### src/rtl/storage_cmd_master.sv
// rtl/storage_cmd_master.sv - request/response front end issuing single-cycle commands to a word storage
//
// Purpose:
//   Accepts one request at a time (RD, WR, ADD, SUB), presents it to the storage
//   for exactly one cycle, and for reads captures the registered storage output
//   and holds it until the consumer takes it. Outside the issue cycle the storage
//   sees a harmless read of address 0 with zero write data.
//
// Ports:
//   clk, rst              - rising-edge clock, synchronous active-high reset
//   req_valid/req_ready   - request handshake
//   req_op                - 00 RD, 01 WR, 10 ADD, 11 SUB
//   req_addA/B/C          - operand A / read address, operand B, destination
//   req_wdata             - write data
//   cmd, addA/B/C, DQ_i   - command bus to the storage
//   DQ_o                  - registered read data from the storage
//   rsp_valid/rsp_ready   - read response handshake
//   rsp_data              - captured read data
//   busy                  - high whenever the FSM is not idle
//   op_count              - commands issued since reset, wraps at 16 bits

module storage_cmd_master #(
    parameter int MEM_WIDTH  = 16,
    parameter int MEM_LENGTH = 4
) (
    input  logic                  clk,
    input  logic                  rst,
    input  logic                  req_valid,
    output logic                  req_ready,
    input  logic [1:0]            req_op,
    input  logic [MEM_LENGTH-1:0] req_addA,
    input  logic [MEM_LENGTH-1:0] req_addB,
    input  logic [MEM_LENGTH-1:0] req_addC,
    input  logic [MEM_WIDTH-1:0]  req_wdata,
    output logic [1:0]            cmd,
    output logic [MEM_LENGTH-1:0] addA,
    output logic [MEM_LENGTH-1:0] addB,
    output logic [MEM_LENGTH-1:0] addC,
    output logic [MEM_WIDTH-1:0]  DQ_i,
    input  logic [MEM_WIDTH-1:0]  DQ_o,
    output logic                  rsp_valid,
    input  logic                  rsp_ready,
    output logic [MEM_WIDTH-1:0]  rsp_data,
    output logic                  busy,
    output logic [15:0]           op_count
);

    typedef enum logic [1:0] {
        S_IDLE   = 2'd0,
        S_ISSUE  = 2'd1,
        S_RD_CAP = 2'd2,
        S_RSP    = 2'd3
    } state_t;

    localparam logic [1:0] OP_RD = 2'b00;

    state_t                r_state;
    state_t                w_next;

    logic [1:0]            r_op;
    logic [MEM_LENGTH-1:0] r_addA;
    logic [MEM_LENGTH-1:0] r_addB;
    logic [MEM_LENGTH-1:0] r_addC;
    logic [MEM_WIDTH-1:0]  r_wdata;
    logic [MEM_WIDTH-1:0]  r_rsp_data;
    logic [15:0]           r_op_count;

    logic                  w_accept;

    assign w_accept = (r_state == S_IDLE) && req_valid;

    // State register, request capture, counter and response capture.
    always_ff @(posedge clk) begin
        if (rst) begin
            r_state    <= S_IDLE;
            r_op       <= 2'b00;
            r_addA     <= '0;
            r_addB     <= '0;
            r_addC     <= '0;
            r_wdata    <= '0;
            r_rsp_data <= '0;
            r_op_count <= 16'd0;
        end else begin
            r_state <= w_next;
            if (w_accept) begin
                r_op    <= req_op;
                r_addA  <= req_addA;
                r_addB  <= req_addB;
                r_addC  <= req_addC;
                r_wdata <= req_wdata;
            end
            // The command is consumed by the storage on the edge leaving ISSUE.
            if (r_state == S_ISSUE) begin
                r_op_count <= r_op_count + 16'd1;
            end
            // DQ_o here is the result of the RD presented in ISSUE; the idle RD
            // driven during RD_CAP only lands on DQ_o after this edge.
            if (r_state == S_RD_CAP) begin
                r_rsp_data <= DQ_o;
            end
        end
    end

    // Next state and outputs.
    always_comb begin
        w_next    = r_state;
        cmd       = 2'b00;
        addA      = '0;
        addB      = '0;
        addC      = '0;
        DQ_i      = '0;
        req_ready = 1'b0;
        rsp_valid = 1'b0;
        busy      = 1'b1;

        unique case (r_state)
            S_IDLE: begin
                req_ready = 1'b1;
                busy      = 1'b0;
                if (req_valid) begin
                    w_next = S_ISSUE;
                end
            end
            S_ISSUE: begin
                cmd  = r_op;
                addA = r_addA;
                addB = r_addB;
                addC = r_addC;
                DQ_i = r_wdata;
                w_next = (r_op == OP_RD) ? S_RD_CAP : S_IDLE;
            end
            S_RD_CAP: begin
                w_next = S_RSP;
            end
            S_RSP: begin
                rsp_valid = 1'b1;
                if (rsp_ready) begin
                    w_next = S_IDLE;
                end
            end
            default: begin
                w_next = S_IDLE;
            end
        endcase
    end

    assign rsp_data = r_rsp_data;
    assign op_count = r_op_count;

endmodule

### config.mk
export PLATFORM = ihp-sg13g2
export DESIGN_NAME = storage_cmd_master
export DESIGN_NICKNAME = d
export VERILOG_FILES = /design/src/rtl/storage_cmd_master.sv
export SDC_FILE = /design/constraint.sdc
export NUM_CORES = 1
export LEC_CHECK = 0
export BUFFER_PORTS_ARGS = -buffer_cell sg13g2_buf_2
export CAP_MARGIN = 15
export CORE_MARGIN = 22
export CORE_UTILIZATION = 55
export DETAILED_ROUTE_END_ITERATION = 16
export GPL_ROUTABILITY_DRIVEN = 0
export PLACE_DENSITY = 0.95
export SYNTH_ARGS = -nofsm -noshare
export SYNTH_HDL_FRONTEND = slang
export SYNTH_SLANG_ARGS = --single-unit
### constraint.sdc
create_clock -name clk -period 1.55 [get_ports clk]
set_input_delay 0.31 -clock clk [delete_from_list [all_inputs] [get_ports clk]]
set_output_delay 0.31 -clock clk [all_outputs]
set_load 0.02 [all_outputs]
Word-level counts from Yosys, hierarchy flattened
Index checks and enable logic that the tools add are counted.
{ "word_totals": {"romBits": 0, "output_inout_bits": 65, "mem_bits_rw": 0, "in_bits": 50, "ff_bits": 64, "word_cells": 30, "mem_count": 0, "latchBits": 0} }
{ "op_classes": {"bitwise_logic": 0, "n_reduce_logical": 4, "eq_ne": 5, "shift": 0, "div_mod_pow": 0, "n_mux": 12, "add_sub_neg": 1, "n_lt_le_gt_ge": 0, "n_mul": 0} }
{ "op_table": {"columns": ["op", "n"], "rows": [
  ["$add A16 B1 Y16 const B", 1],
  ["$mux W16", 1],
  ["$mux W4", 3],
  ["$mux W2", 4],
  ["$pmux W2 S4", 1],
  ["$eq A2 B2 Y1 const B", 2],
  ["$logic_not A2 Y1", 2],
  ["$ne A2 B2 Y1 const B", 2],
  ["$mux W1", 3],
  ["$eq A2 B1 Y1 const B", 1],
  ["$reduce_and A2 Y1", 1],
  ["$logic_and A1 B1 Y1", 1]
]} }

Depth between registers and ports, before layout
Gate-level depths: netlist of run 1.
{ "logic_depth": {"word_depth": 3, "mapped_depth": 6, "ltp_nobuf": 4} }

Worst setup path before layout of run 1
OpenSTA, ideal clock, no wires.
{ "synth_timing": {"kind": "register to register", "start": "register r_op_count[5] (netlist: op_count[5])", "end": "register r_op_count[15] (netlist: op_count[15])", "stages_incl_launch_ff": 6, "required_time_ns": 1.428, "period_less_slack_ns": 1.052, "n_path_buf": 1, "setup_slack_ns": 0.498, "setup_time_ns": 0.122, "t_arrival_ns": 0.930, "path_cell_list": "dfrbpq_1 -> and4_1 -> buf_2 -> nand3_1 -> nor3_1 -> mux2_1"} }
{ "synth_via": {"elab_chain_len": 1} }
{ "synth_rtl": {"columns": ["item", "line", "text"], "rows": [
  ["start, declared", "66", "logic [15:0] r_op_count;"],
  ["start signal, assigned", "94", "r_op_count <= r_op_count + 16'd1;"],
  ["$add A16 B1 Y16", "94", null]
]} }
Every way passes these cells.
A chain may end at the register's enable or synchronous reset.

Final worst setup path of run 1
{ "layout_timing": {"start": "register r_state[0]", "end": "output port DQ_i[4]"} }
{ "layout_via": {"elab_chain_len": 2} }
{ "layout_rtl": {"columns": ["item", "line", "text"], "rows": [
  ["start, declared", "57", "state_t r_state;"],
  ["start signal, assigned", "84", "r_state <= w_next;"],
  ["$eq A2 B1 Y1", "116", "unique case (r_state)"],
  ["$mux W16", "116", null],
  ["end, declared", "39", "output logic [MEM_WIDTH-1:0] DQ_i,"]
]} }
Every way passes these cells.

==> key figures, run 1 <==
GRT
  • Grt Metal4 use: 0.463%
  • GRT Total Usage: 8.52%
  • Global routing's busiest layer: Metal2
  • Total grt overflow: 0
  • Grt Metal3 use: 11.7%
  • Number of global-route vias before repair: 2880
  • Initial antenna violation count: 0
  • First-pass GRT wire length: 19.1 mm
  • GR Layer Usage Metal2: 23.5%
  • Largest net degree at the start of global routing: 17

Final layout
  • Reg area: 3140 um^2
  • Util after Layout: 75.7%
  • Layout cell share with drive strength beyond 1: 25.2%
  • Fillers: 441
  • Layout area overhead: 35.3%
  • Post-route cell area: 7430 um^2
  • Antenna Cells: 0
  • Footprint of the multi-input gates: 2120 um^2
  • Post-Layout Cell Count: 544
  • Layout net count: 596

Floorplanning
  • Die Ht: 144 um
  • Placeable core region: 9810 um^2
  • N_taps: 0
  • Die Width: 144 um
  • Die ar.: 20700 um^2
  • Starting Density: 56.0%
  • Rows: 26
  • Top-level I/O count: 115

Clock network
  • TritonCTS Buffers: 17
  • Hold-fix buffers, CTS: 0
  • Clock Latency Late Sink: 330 ps
  • CTS tree: built
  • Clock buffer depth: 2
  • Total clock sinks: 64
  • CTS clk-pin slew, worst paths: 30 ps
  • CTS H-tree lvls: 4
  • Number of post-CTS setup repair buffers: 0
  • CTS root buf: buf_4

Pwr
  • VDD IR max: 0.00582 V
  • Pwr/cell area: 526 nW/um^2
  • Leakage Power: 192 nW

Synthesis
  • Simple-gate share of the synthesized area: 25.8%
  • Cell Area, Synth: 5490 um^2
  • Seq cells post-synth: 64
  • Synth Flop Type: dfrbpq_1
  • Yosys warns: 1
  • Sequential area share after synthesis: 57.1%
  • Syn_area_per_cell: 16.2 um^2
  • Compound-gate portion of the synthesized area: 10.6%
  • Post-synthesis mux area share: 0.661%
  • Yosys cell types: 24
  • Largest family of logic cells by synthesized area: simple AND/OR/NAND/NOR gates
  • Synth Instances: 339
  • Xor/xnor cell area share of the yosys netlist: 1.59%

STA
  • Unrepaired setup endpoints after global routing: no
  • Final Hold Fails: 0
  • Final worst slack: 98.4 ps
  • Final Critical Period: 1450 ps
  • Worst slew pin tran: 279 ps
  • TNS Setup: 0 ps
  • F_max: 0.689 GHz
  • # setup viols final: 0
  • Final Skew: 3.59 ps
  • Max-fanout violation count: 1
  • Worst slew margin: 88.9%
  • Final slew viol count: 0
  • Tcrit/Tclk final: 93.7%

Critical path
  • CP Cell Sequence: nor2b_2 -> buf_2 -> buf_2 -> and2_1 -> buf_2
  • Critical path arrival: 1140 ps
  • CP Data Required Time: 1240 ps
  • CP dominant cell by count: buf_2
  • Element type at the critical path end: output pin
  • Worst Setup Start Kind: flip-flop
  • CP max-delay cell: dfrbpq_2
  • Worst stage delay on the critical path: 220 ps
  • Critical path class: flip-flop to output pin
  • Critical Path Fanout Max: 8

Routing
  • Wirelength, routed: 12.5 mm
  • Routed Antenna Nets: 0
  • Drt pass-1 iters: 4
  • Routed len/inst: 23.1 um
  • Drt drc: 0
  • Drt via density: 5.19
  • Iter 0 DRT Violations: 229
  • Vias after detailed routing: 2823

Place
  • Placed Instance Area: 7030 um^2
  • Inst Count DP: 527
  • DP HPWL: 10.4 mm
  • PortBufs: 114
  • Place WS: 265 ps

Run
  • # Max-Cap Violations: 0

Status
  • Failing checks: fanout limit
  • Outcome: complete, but fails checks

Worst hold path
  • Hold Path Class: input port to flip-flop
## placed cells by master, fill, tap and decap left out
master and count:
dfrbpq_1 63, xnor2_1 2, nor2b_1 3, tiehi 64, inv_1 5, xor2_1 4, and4_1 3, mux2_1 2
buf_1 30, and2_1 37, buf_4 1, nor2b_2 1, nand3_1 3, a21oi_1 56, o21ai_1 8, nand2b_1 2
nand2_1 104, nor2_1 10, nand4_1 5, buf_2 118, dfrbpq_2 1, nand3b_1 3, or3_1 2, nor3_1 1
buf_8 16
## stage by stage
stage | power [W] | hold slack [ps]
2_1_floorplan | 0.00257 | 277
3_3_place_gp | 0.00269 | 283
3_5_place_dp | 0.00271 | 288
4_1_cts | 0.00393 | 139
5_1_grt | 0.00403 | 126
6_report | 0.00391 | 153
## area by class of cell
| type | count | share of cell area [%] |
|---|---|---|
| flip-flops and latches | 64 | 42.2 |
| multi-input cells | 246 | 28.6 |
| repair buffers | 148 | 17.3 |
| tie cells | 64 | 6.25 |
| clock buffers | 17 | 5.27 |
| inverters | 5 | 0.366 |
## path summary, 6_finish.rpt
path                             startpoint           to  slack (ps)  cells past startpoint
worst max register to register  op_count[0]  op_count[8]         320                      5
worst min-delay path                DQ_o[1]  rsp_data[1]         150                      3
worst max-delay path             r_state[0]      DQ_i[4]         100                      5
worst min register to register  rsp_data[1]  rsp_data[1]         290                      2
## worst max-delay path: cells and delay by family (launching register included)
kind / cells / cell delay, ps
buffers and inverters: 3 / 370
DFF: 1 / 220
and+or+nand+nor: 2 / 240
## cell usage after synthesis, types with 4 or more instances
cell / n / area (um^2)
inv_1: 5 / 27.2
xor2_1: 4 / 58.1
nand4_1: 5 / 54.4
buf_2: 5 / 45.4
nor2_1: 10 / 72.6
dfrbpq_1: 64 / 3140
nand2_1: 104 / 755
a21oi_1: 56 / 508
and2_1: 37 / 336
buf_1: 16 / 116
o21ai_1: 8 / 72.6
## repair_timing
item | CTS | global route
gates resized for setup | 3 | 2
setup endpoints to repair | 26 | 26
endpoints found under the hold margin | 0 | 0
pin swaps | 0 | 0
cloned | 0 | 0
## logic make-up after synthesis
| kind of cell | count (synthesis) |
|---|---|
| multiplexers | 2 |
| XOR/XNOR | 6 |
| AND/OR/NAND/NOR | 174 |
| flip-flops | 64 |
| AO/OA/AOI/OAI | 64 |
| other | 1 |
| buffers and inverters | 28 |
## state kept, by name, indices dropped and copies added, names as in the netlist
signal,count
r_addB,4
rsp_data,16
r_state,2
r_addA,4
r_op,2
r_wdata,16
r_addC,4
op_count,16
## where the power goes
part | switching (W) | total, W | internal, W
Sequential | 0.0000311 | 0.00237 | 0.00234
Clock | 0.000440 | 0.00121 | 0.000775
Combinational | 0.000196 | 0.000321 | 0.000125
Total | 0.000667 | 0.00391 | 0.00324
## routing by layer
layer	share of wire, %	wire length, um	vias to the layer above
Metal4	2.9	369	0
Metal5	0	0	-
Metal2	57	7100	1257
Metal3	40	5080	66
Metal1	-	-	1500
(Power assumes the default switching activity.)
==> inputs of run 2 (changes only) <==
--- a/config.mk
+++ b/config.mk
@@ -9,6 +9,7 @@
 export CAP_MARGIN = 15
 export CORE_MARGIN = 22
 export CORE_UTILIZATION = 55
+export CTS_BUF_LIST = sg13g2_buf_8 sg13g2_buf_16
 export DETAILED_ROUTE_END_ITERATION = 16
 export GPL_ROUTABILITY_DRIVEN = 0
 export PLACE_DENSITY = 0.95
==> run 2 against run 1 <==
Compared with the run above: the flow still finishes with violations (fanout limit); combinational power grew 2%; wire length grew 5.5%; clock power grew 75%; maximum frequency shrank 2.1%; critical path type unchanged; critical endpoint unchanged; highest routed layer unchanged.
==> key figures, run 2 (synthesized netlist as in run 1, its figures left out) <==
Pwr
  • Clock share of power: 43.9% (was 31.1%)
  • Pwr/cell area: 619 nW/um^2 (was 526 nW/um^2)
  • Leakage Power: 184 nW (was 192 nW)
  • Reg power frac: 49.3% (was 60.7%)
  • Comb power frac: 6.8% (was 8.2%)
  • Net Switching: 0.000809 W (was 0.000667 W)
  • VDD IR max: 0.00585 V (was 0.00582 V)
  • Sw Share: 16.8% (was 17.1%)
  • Cell internal pwr: 0.00401 W (was 0.00324 W)

Run
  • # Max-Cap Violations: 0 (unchanged)

STA
  • Tcrit/Tclk final: 95.6% (was 93.7%)
  • F_max: 0.675 GHz (was 0.689 GHz)
  • Final slew viol count: 0 (unchanged)
  • Final Critical Period: 1480 ps (was 1450 ps)
  • Max-fanout violation count: 1 (unchanged)
  • Final Hold Fails: 0 (unchanged)
  • Worst slew pin tran: 277 ps (was 279 ps)
  • Unrepaired setup endpoints after global routing: no (unchanged)
  • TNS Setup: 0 ps (unchanged)
  • Final Skew: 6.29 ps (was 3.59 ps)
  • Worst slew margin: 88.9% (about the same)
  • # setup viols final: 0 (unchanged)

Floorplanning
  • Rows: 26 (unchanged)
  • Die Ht: 144 um (unchanged)
  • Top-level I/O count: 115 (unchanged)
  • Placeable core region: 9810 um^2 (unchanged)
  • Starting Density: 56.0% (unchanged)
  • Die Width: 144 um (unchanged)
  • N_taps: 0 (unchanged)
  • Die ar.: 20700 um^2 (unchanged)

Routing
  • Routed Antenna Nets: 0 (unchanged)
  • Iter 0 DRT Violations: 212 (was 229)
  • Routed len/inst: 24.3 um (was 23.1 um)
  • Drt via density: 5.26 (was 5.19)
  • Vias after detailed routing: 2864 (was 2823)
  • Wirelength, routed: 13.2 mm (was 12.5 mm)
  • Drt pass-1 iters: 4 (unchanged)
  • Drt drc: 0 (unchanged)

Critical path
  • CP Data Required Time: 1240 ps (about the same)
  • Critical path arrival: 1170 ps (was 1140 ps)
  • R2R setup slack: 290 ps (was 320 ps)
  • Element type at the critical path end: output pin (unchanged)
  • Critical Path Fanout Max: 8 (unchanged)
  • Critical path class: flip-flop to output pin (unchanged)
  • Worst Setup Start Kind: flip-flop (unchanged)
  • RR Startpoint: r_state[0] (was op_count[0])
  • Worst Setup SP: r_state[0] (unchanged)

GRT
  • Total grt overflow: 0 (unchanged)
  • First-pass GRT wire length: 20.2 mm (was 19.1 mm)
  • Number of global-route vias before repair: 2925 (was 2880)
  • Initial antenna violation count: 0 (unchanged)
  • GRT Total Usage: 9.02% (was 8.52%)
  • Largest net degree at the start of global routing: 17 (unchanged)

Status
  • Failing checks: fanout limit (unchanged)
  • Outcome: complete, but fails checks (unchanged)

Final layout
  • Post-Layout Cell Count: 544 (unchanged)
  • Layout cell share with drive strength beyond 1: 25.0% (was 25.2%)
  • Layout net count: 596 (unchanged)
  • Layout area overhead: 41.9% (was 35.3%)
  • Commonest cells after routing, fill and taps aside: 117 x buf_2, 104 x nand2_1, 64 x dfrbpq_1, 64 x tiehi, 56 x a21oi_1 (was 118 x buf_2, 104 x nand2_1, 64 x tiehi)
  • Most common cell after layout, fill and taps aside: buf_2 (unchanged)
  • Fillers: 397 (was 441)
  • Antenna Cells: 0 (unchanged)

Clock network
  • CTS tree: built (unchanged)
  • TritonCTS Buffers: 17 (unchanged)
  • Total clock sinks: 64 (unchanged)
  • Clock Latency Late Sink: 290 ps (was 330 ps)
  • CTS clk-pin slew, worst paths: 30 ps (about the same)
  • CTS H-tree lvls: 4 (unchanged)
  • Clock buffer depth: 2 (unchanged)
  • Number of post-CTS setup repair buffers: 0 (unchanged)
  • CTS root buf: buf_8 (was buf_4)

Place
  • PortBufs: 114 (unchanged)
  • Inst Count DP: 527 (unchanged)
  • DP HPWL: 10.4 mm (unchanged)

Worst hold path
  • Critical hold path startpoint: DQ_o[1] (unchanged)
  • Hold Path Class: input port to flip-flop (unchanged)
[run 2: worst paths after layout]
path                                    end  cells after the start
worst min-delay path            rsp_data[1]                      3
worst max-delay path                DQ_i[4]                      5
worst min register to register  rsp_data[1]                      2
worst max register to register  op_count[4]                      7
[run 2: timing repair]
action | in CTS | in global routing
endpoints found under the setup margin | 16 | 7
hold buffers | 0 | 0
resized for setup | 3 | 2
gates cloned | 0 | 0
endpoints found under the hold margin | 0 | 0
[run 2: routing by layer]
layer	share of wire, %	routed length [um]	GRT usage [%]
Metal3	39	5160	12.1
Metal4	3.8	497	0.487
Metal5	0	0	0
Metal2	57	7580	25.3
[run 2: area by class of cell]
cell class                      instances  area, um^2  share of cell area, %
Clock buffer                           17         749                   9.62
Inverter                                5        27.2                  0.349
Multi-Input combinational cell        246        2120                   27.2
Sequential cell                        64        3140                   40.2
Tie cell                               64         464                   5.96
Timing Repair Buffer                  148        1290                   16.6
[run 2: stage by stage]
step                instance area [um^2]  setup WS [ps]  hold WS, ps  utilization (%)  power, W
floorplan                           5950            498          277                -   0.00257
global placement                    7030            352          283             71.7   0.00269
detailed placement                  7030            265          288             71.7   0.00271
CTS                                 7790           44.8          180             79.3   0.00483
global route                        7790           4.58          172             79.4   0.00494
finish                              7790           67.7          190             79.4   0.00482
[run 2: power by group through the flow]
stage               Sequential, W  Combinational, W  Clock [W]
detailed placement        0.00239          0.000314          0
CTS                       0.00238          0.000323    0.00213
global route              0.00238          0.000366    0.00219
global placement          0.00239          0.000303          0
finish                    0.00238          0.000327    0.00212
floorplan                 0.00240          0.000172          0
[run 2: critical path, stage by stage, from the launching register on]
cell and delay (ps):
dfrbpq_1 240, nor2b_2 140, buf_2 140, buf_4 140
and2_1 120, buf_2 110
==> inputs of run 3 (changes only) <==
--- a/config.mk
+++ b/config.mk
@@ -13,6 +13,7 @@
 export DETAILED_ROUTE_END_ITERATION = 16
 export GPL_ROUTABILITY_DRIVEN = 0
 export PLACE_DENSITY = 0.95
+export REMOVE_ABC_BUFFERS = 1
 export SYNTH_ARGS = -nofsm -noshare
 export SYNTH_HDL_FRONTEND = slang
 export SYNTH_SLANG_ARGS = --single-unit
==> run 3 against run 2 <==
Compared with the run above: the run still ends with fanout limit unresolved; global-route usage decreased by 0.39 points; critical path depth unchanged; largest cell class unchanged; wire length decreased by 5.1%; cell area increased by 0.72%; worst hold slack improved by 1.4 ps; cell count increased by 0.92%; first-iteration DRC count decreased by 18%; via count decreased by 3.1%; largest power group unchanged; sequential power about the same; clock skew decreased by 3.2 ps; die area unchanged.
==> key figures, run 3 (synthesized netlist as in run 1, its figures left out) <==
Final layout
  • Fillers: 407 (was 397)
  • Most common cell after layout, fill and taps aside: buf_2 (unchanged)
  • Reg area: 3140 um^2 (unchanged)
  • Layout cell share with drive strength beyond 1: 24.8% (was 25.0%)
  • Footprint of the multi-input gates: 2120 um^2 (unchanged)
  • Post-route cell area: 7850 um^2 (was 7790 um^2)
  • Commonest cells after routing, fill and taps aside: 115 x buf_2, 104 x nand2_1, 64 x dfrbpq_1, 64 x tiehi, 56 x a21oi_1 (was 117 x buf_2, 104 x nand2_1, 64 x dfrbpq_1, 64 x tiehi, 56 x a21oi_1)
  • Post-Layout Cell Count: 549 (was 544)
  • Layout net count: 601 (was 596)
  • Antenna Cells: 0 (unchanged)
  • Layout area overhead: 42.9% (was 41.9%)

Pwr
  • VDD IR max: 0.00725 V (was 0.00585 V)
  • Pwr/cell area: 612 nW/um^2 (was 619 nW/um^2)
  • Leakage Power: 179 nW (was 184 nW)
  • Total power: 0.00481 W (was 0.00482 W)

Floorplanning
  • Placeable core region: 9810 um^2 (unchanged)
  • Rows: 26 (unchanged)
  • Starting Density: 56.0% (unchanged)
  • Die ar.: 20700 um^2 (unchanged)
  • Top-level I/O count: 115 (unchanged)
  • Die Width: 144 um (unchanged)
  • N_taps: 0 (unchanged)
  • Die Ht: 144 um (unchanged)

STA
  • # setup viols final: 0 (unchanged)
  • Final Hold Slack: 192 ps (was 190 ps)
  • Worst slew pin tran: 301 ps (was 277 ps)
  • Final slew viol count: 0 (unchanged)
  • Final Skew: 3.04 ps (was 6.29 ps)
  • Final Hold Fails: 0 (unchanged)
  • Max-fanout violation count: 1 (unchanged)
  • Unrepaired setup endpoints after global routing: no (unchanged)
  • F_max: 0.684 GHz (was 0.675 GHz)
  • Worst slew margin: 88.0% (was 88.9%)
  • Final Critical Period: 1460 ps (was 1480 ps)
  • Tcrit/Tclk final: 94.3% (was 95.6%)

Worst hold path
  • Hold depth: 3 (unchanged)
  • Critical hold path startpoint: DQ_o[8] (was DQ_o[1])
  • Hold Path Class: input port to flip-flop (unchanged)
  • Hold EP: rsp_data[8] (was rsp_data[1])

Critical path
  • Critical path class: flip-flop to output pin (unchanged)
  • End of the worst register-to-register path: op_count[15] (was op_count[4])
  • Critical path arrival: 1150 ps (was 1170 ps)
  • R2r worst-path depth: 6 (was 7)
  • Worst Setup Start Kind: flip-flop (unchanged)
  • R2R setup slack: 250 ps (was 290 ps)
  • Critical Path Fanout Max: 7 (was 8)
  • Worst stage delay on the critical path: 240 ps (about the same)
  • CP max-delay cell: dfrbpq_1 (unchanged)
  • Element type at the critical path end: output pin (unchanged)
  • RR Startpoint: r_state[0] (unchanged)
  • Worst Setup SP: r_state[0] (unchanged)
  • CP Data Required Time: 1240 ps (about the same)
  • CP Cell Sequence: nor2b_2 -> buf_4 -> buf_1 -> and2_1 -> buf_2 (was nor2b_2 -> buf_2 -> buf_4 -> and2_1 -> buf_2)

Place
  • DP HPWL: 10.2 mm (was 10.4 mm)
  • PortBufs: 114 (unchanged)
  • Placed Instance Area: 7070 um^2 (was 7030 um^2)
  • Inst Count DP: 529 (was 527)

Routing
  • Drt via density: 5.06 (was 5.26)
  • Routed len/inst: 22.9 um (was 24.3 um)
  • Wirelength, routed: 12.6 mm (was 13.2 mm)
  • Vias after detailed routing: 2776 (was 2864)
  • Iter 0 DRT Violations: 173 (was 212)
  • Routed Antenna Nets: 0 (unchanged)
  • Drt drc: 0 (unchanged)
  • Drt pass-1 iters: 4 (unchanged)

GRT
  • Number of global-route vias before repair: 2895 (was 2925)
  • GRT Total Usage: 8.63% (was 9.02%)
  • Total grt overflow: 0 (unchanged)
  • Largest net degree at the start of global routing: 17 (unchanged)
  • First-pass GRT wire length: 19.1 mm (was 20.2 mm)
  • Initial antenna violation count: 0 (unchanged)

Clock network
  • CTS clk-pin slew, worst paths: 30 ps (about the same)
  • TritonCTS Buffers: 17 (unchanged)
  • CTS tree: built (unchanged)
  • CTS root buf: buf_8 (unchanged)
  • Clock Latency Late Sink: 290 ps (about the same)
  • CTS H-tree lvls: 4 (unchanged)
  • Clock buffer depth: 2 (unchanged)
  • Total clock sinks: 64 (unchanged)

Status
  • Failing checks: fanout limit (unchanged)
  • Outcome: complete, but fails checks (unchanged)

Run
  • # Max-Cap Violations: 0 (unchanged)
-- run 3: cell types whose count changed in the layout (fill, tap and decap cells not counted) --
cell | previous run | this run
buf_8 | 1 | 2
buf_1 | 30 | 35
buf_2 | 117 | 115
buf_4 | 1 | 2
-- run 3: repair_timing --
| item | in CTS | in global routing |
|---|---|---|
| pin swaps | 0 | 0 |
| endpoints found under the hold margin | 0 | 0 |
| endpoints found under the setup margin | 1 | 8 |
| hold buffers | 0 | 0 |
| setup buffers | 2 | 1 |
| resized for setup | 0 | 1 |
-- run 3: worst max-delay path by stage --
stage               cells past startpoint            to  slack [ps]
floorplan                               4  op_count[15]         -50
global placement                        5       DQ_i[4]         340
detailed placement                      5  op_count[15]         300
CTS                                     5       DQ_i[4]          70
global route                            5       addC[0]           7
finish                                  5       DQ_i[4]          90
-- run 3: final cells by class --
type / instances / area share (%)
Inverter: 5 / 0.347
Clock buffer: 17 / 9.55
Multi-Input combinational cell: 246 / 27.0
Timing Repair Buffer: 153 / 17.2
Sequential cell: 64 / 39.9
Tie cell: 64 / 5.92
-- run 3: report_power, final --
part | switching [W] | internal [W]
clock | 0.000560 | 0.00154
sequential | 0.0000322 | 0.00235
combinational | 0.000196 | 0.000134
-- run 3: metrics by stage --
stage               worst slack (ps)  TNS, ps  utilization (%)
CTS                             67.3        0             79.9
global placement                 339        0             72.1
global route                    6.99        0             80.0
detailed placement               295        0             72.1
finish                          88.1        0             80.0
floorplan                      -47.7    -47.7                -
-- run 3: per-layer routing --
layer	global-route usage (%)	routed length, um	vias up
Metal1	-	-	1509
Metal5	0	0	-
Metal2	22.7	6920	1217
Metal4	0.116	273	0
Metal3	12.9	5370	50
-- run 3: critical path: cells and delay by family (launching register included) --
| kind | cells | cell delay (ps) |
|---|---|---|
| and+or+nand+nor | 2 | 280 |
| DFF | 1 | 240 |
| buffers and inverters | 3 | 350 |
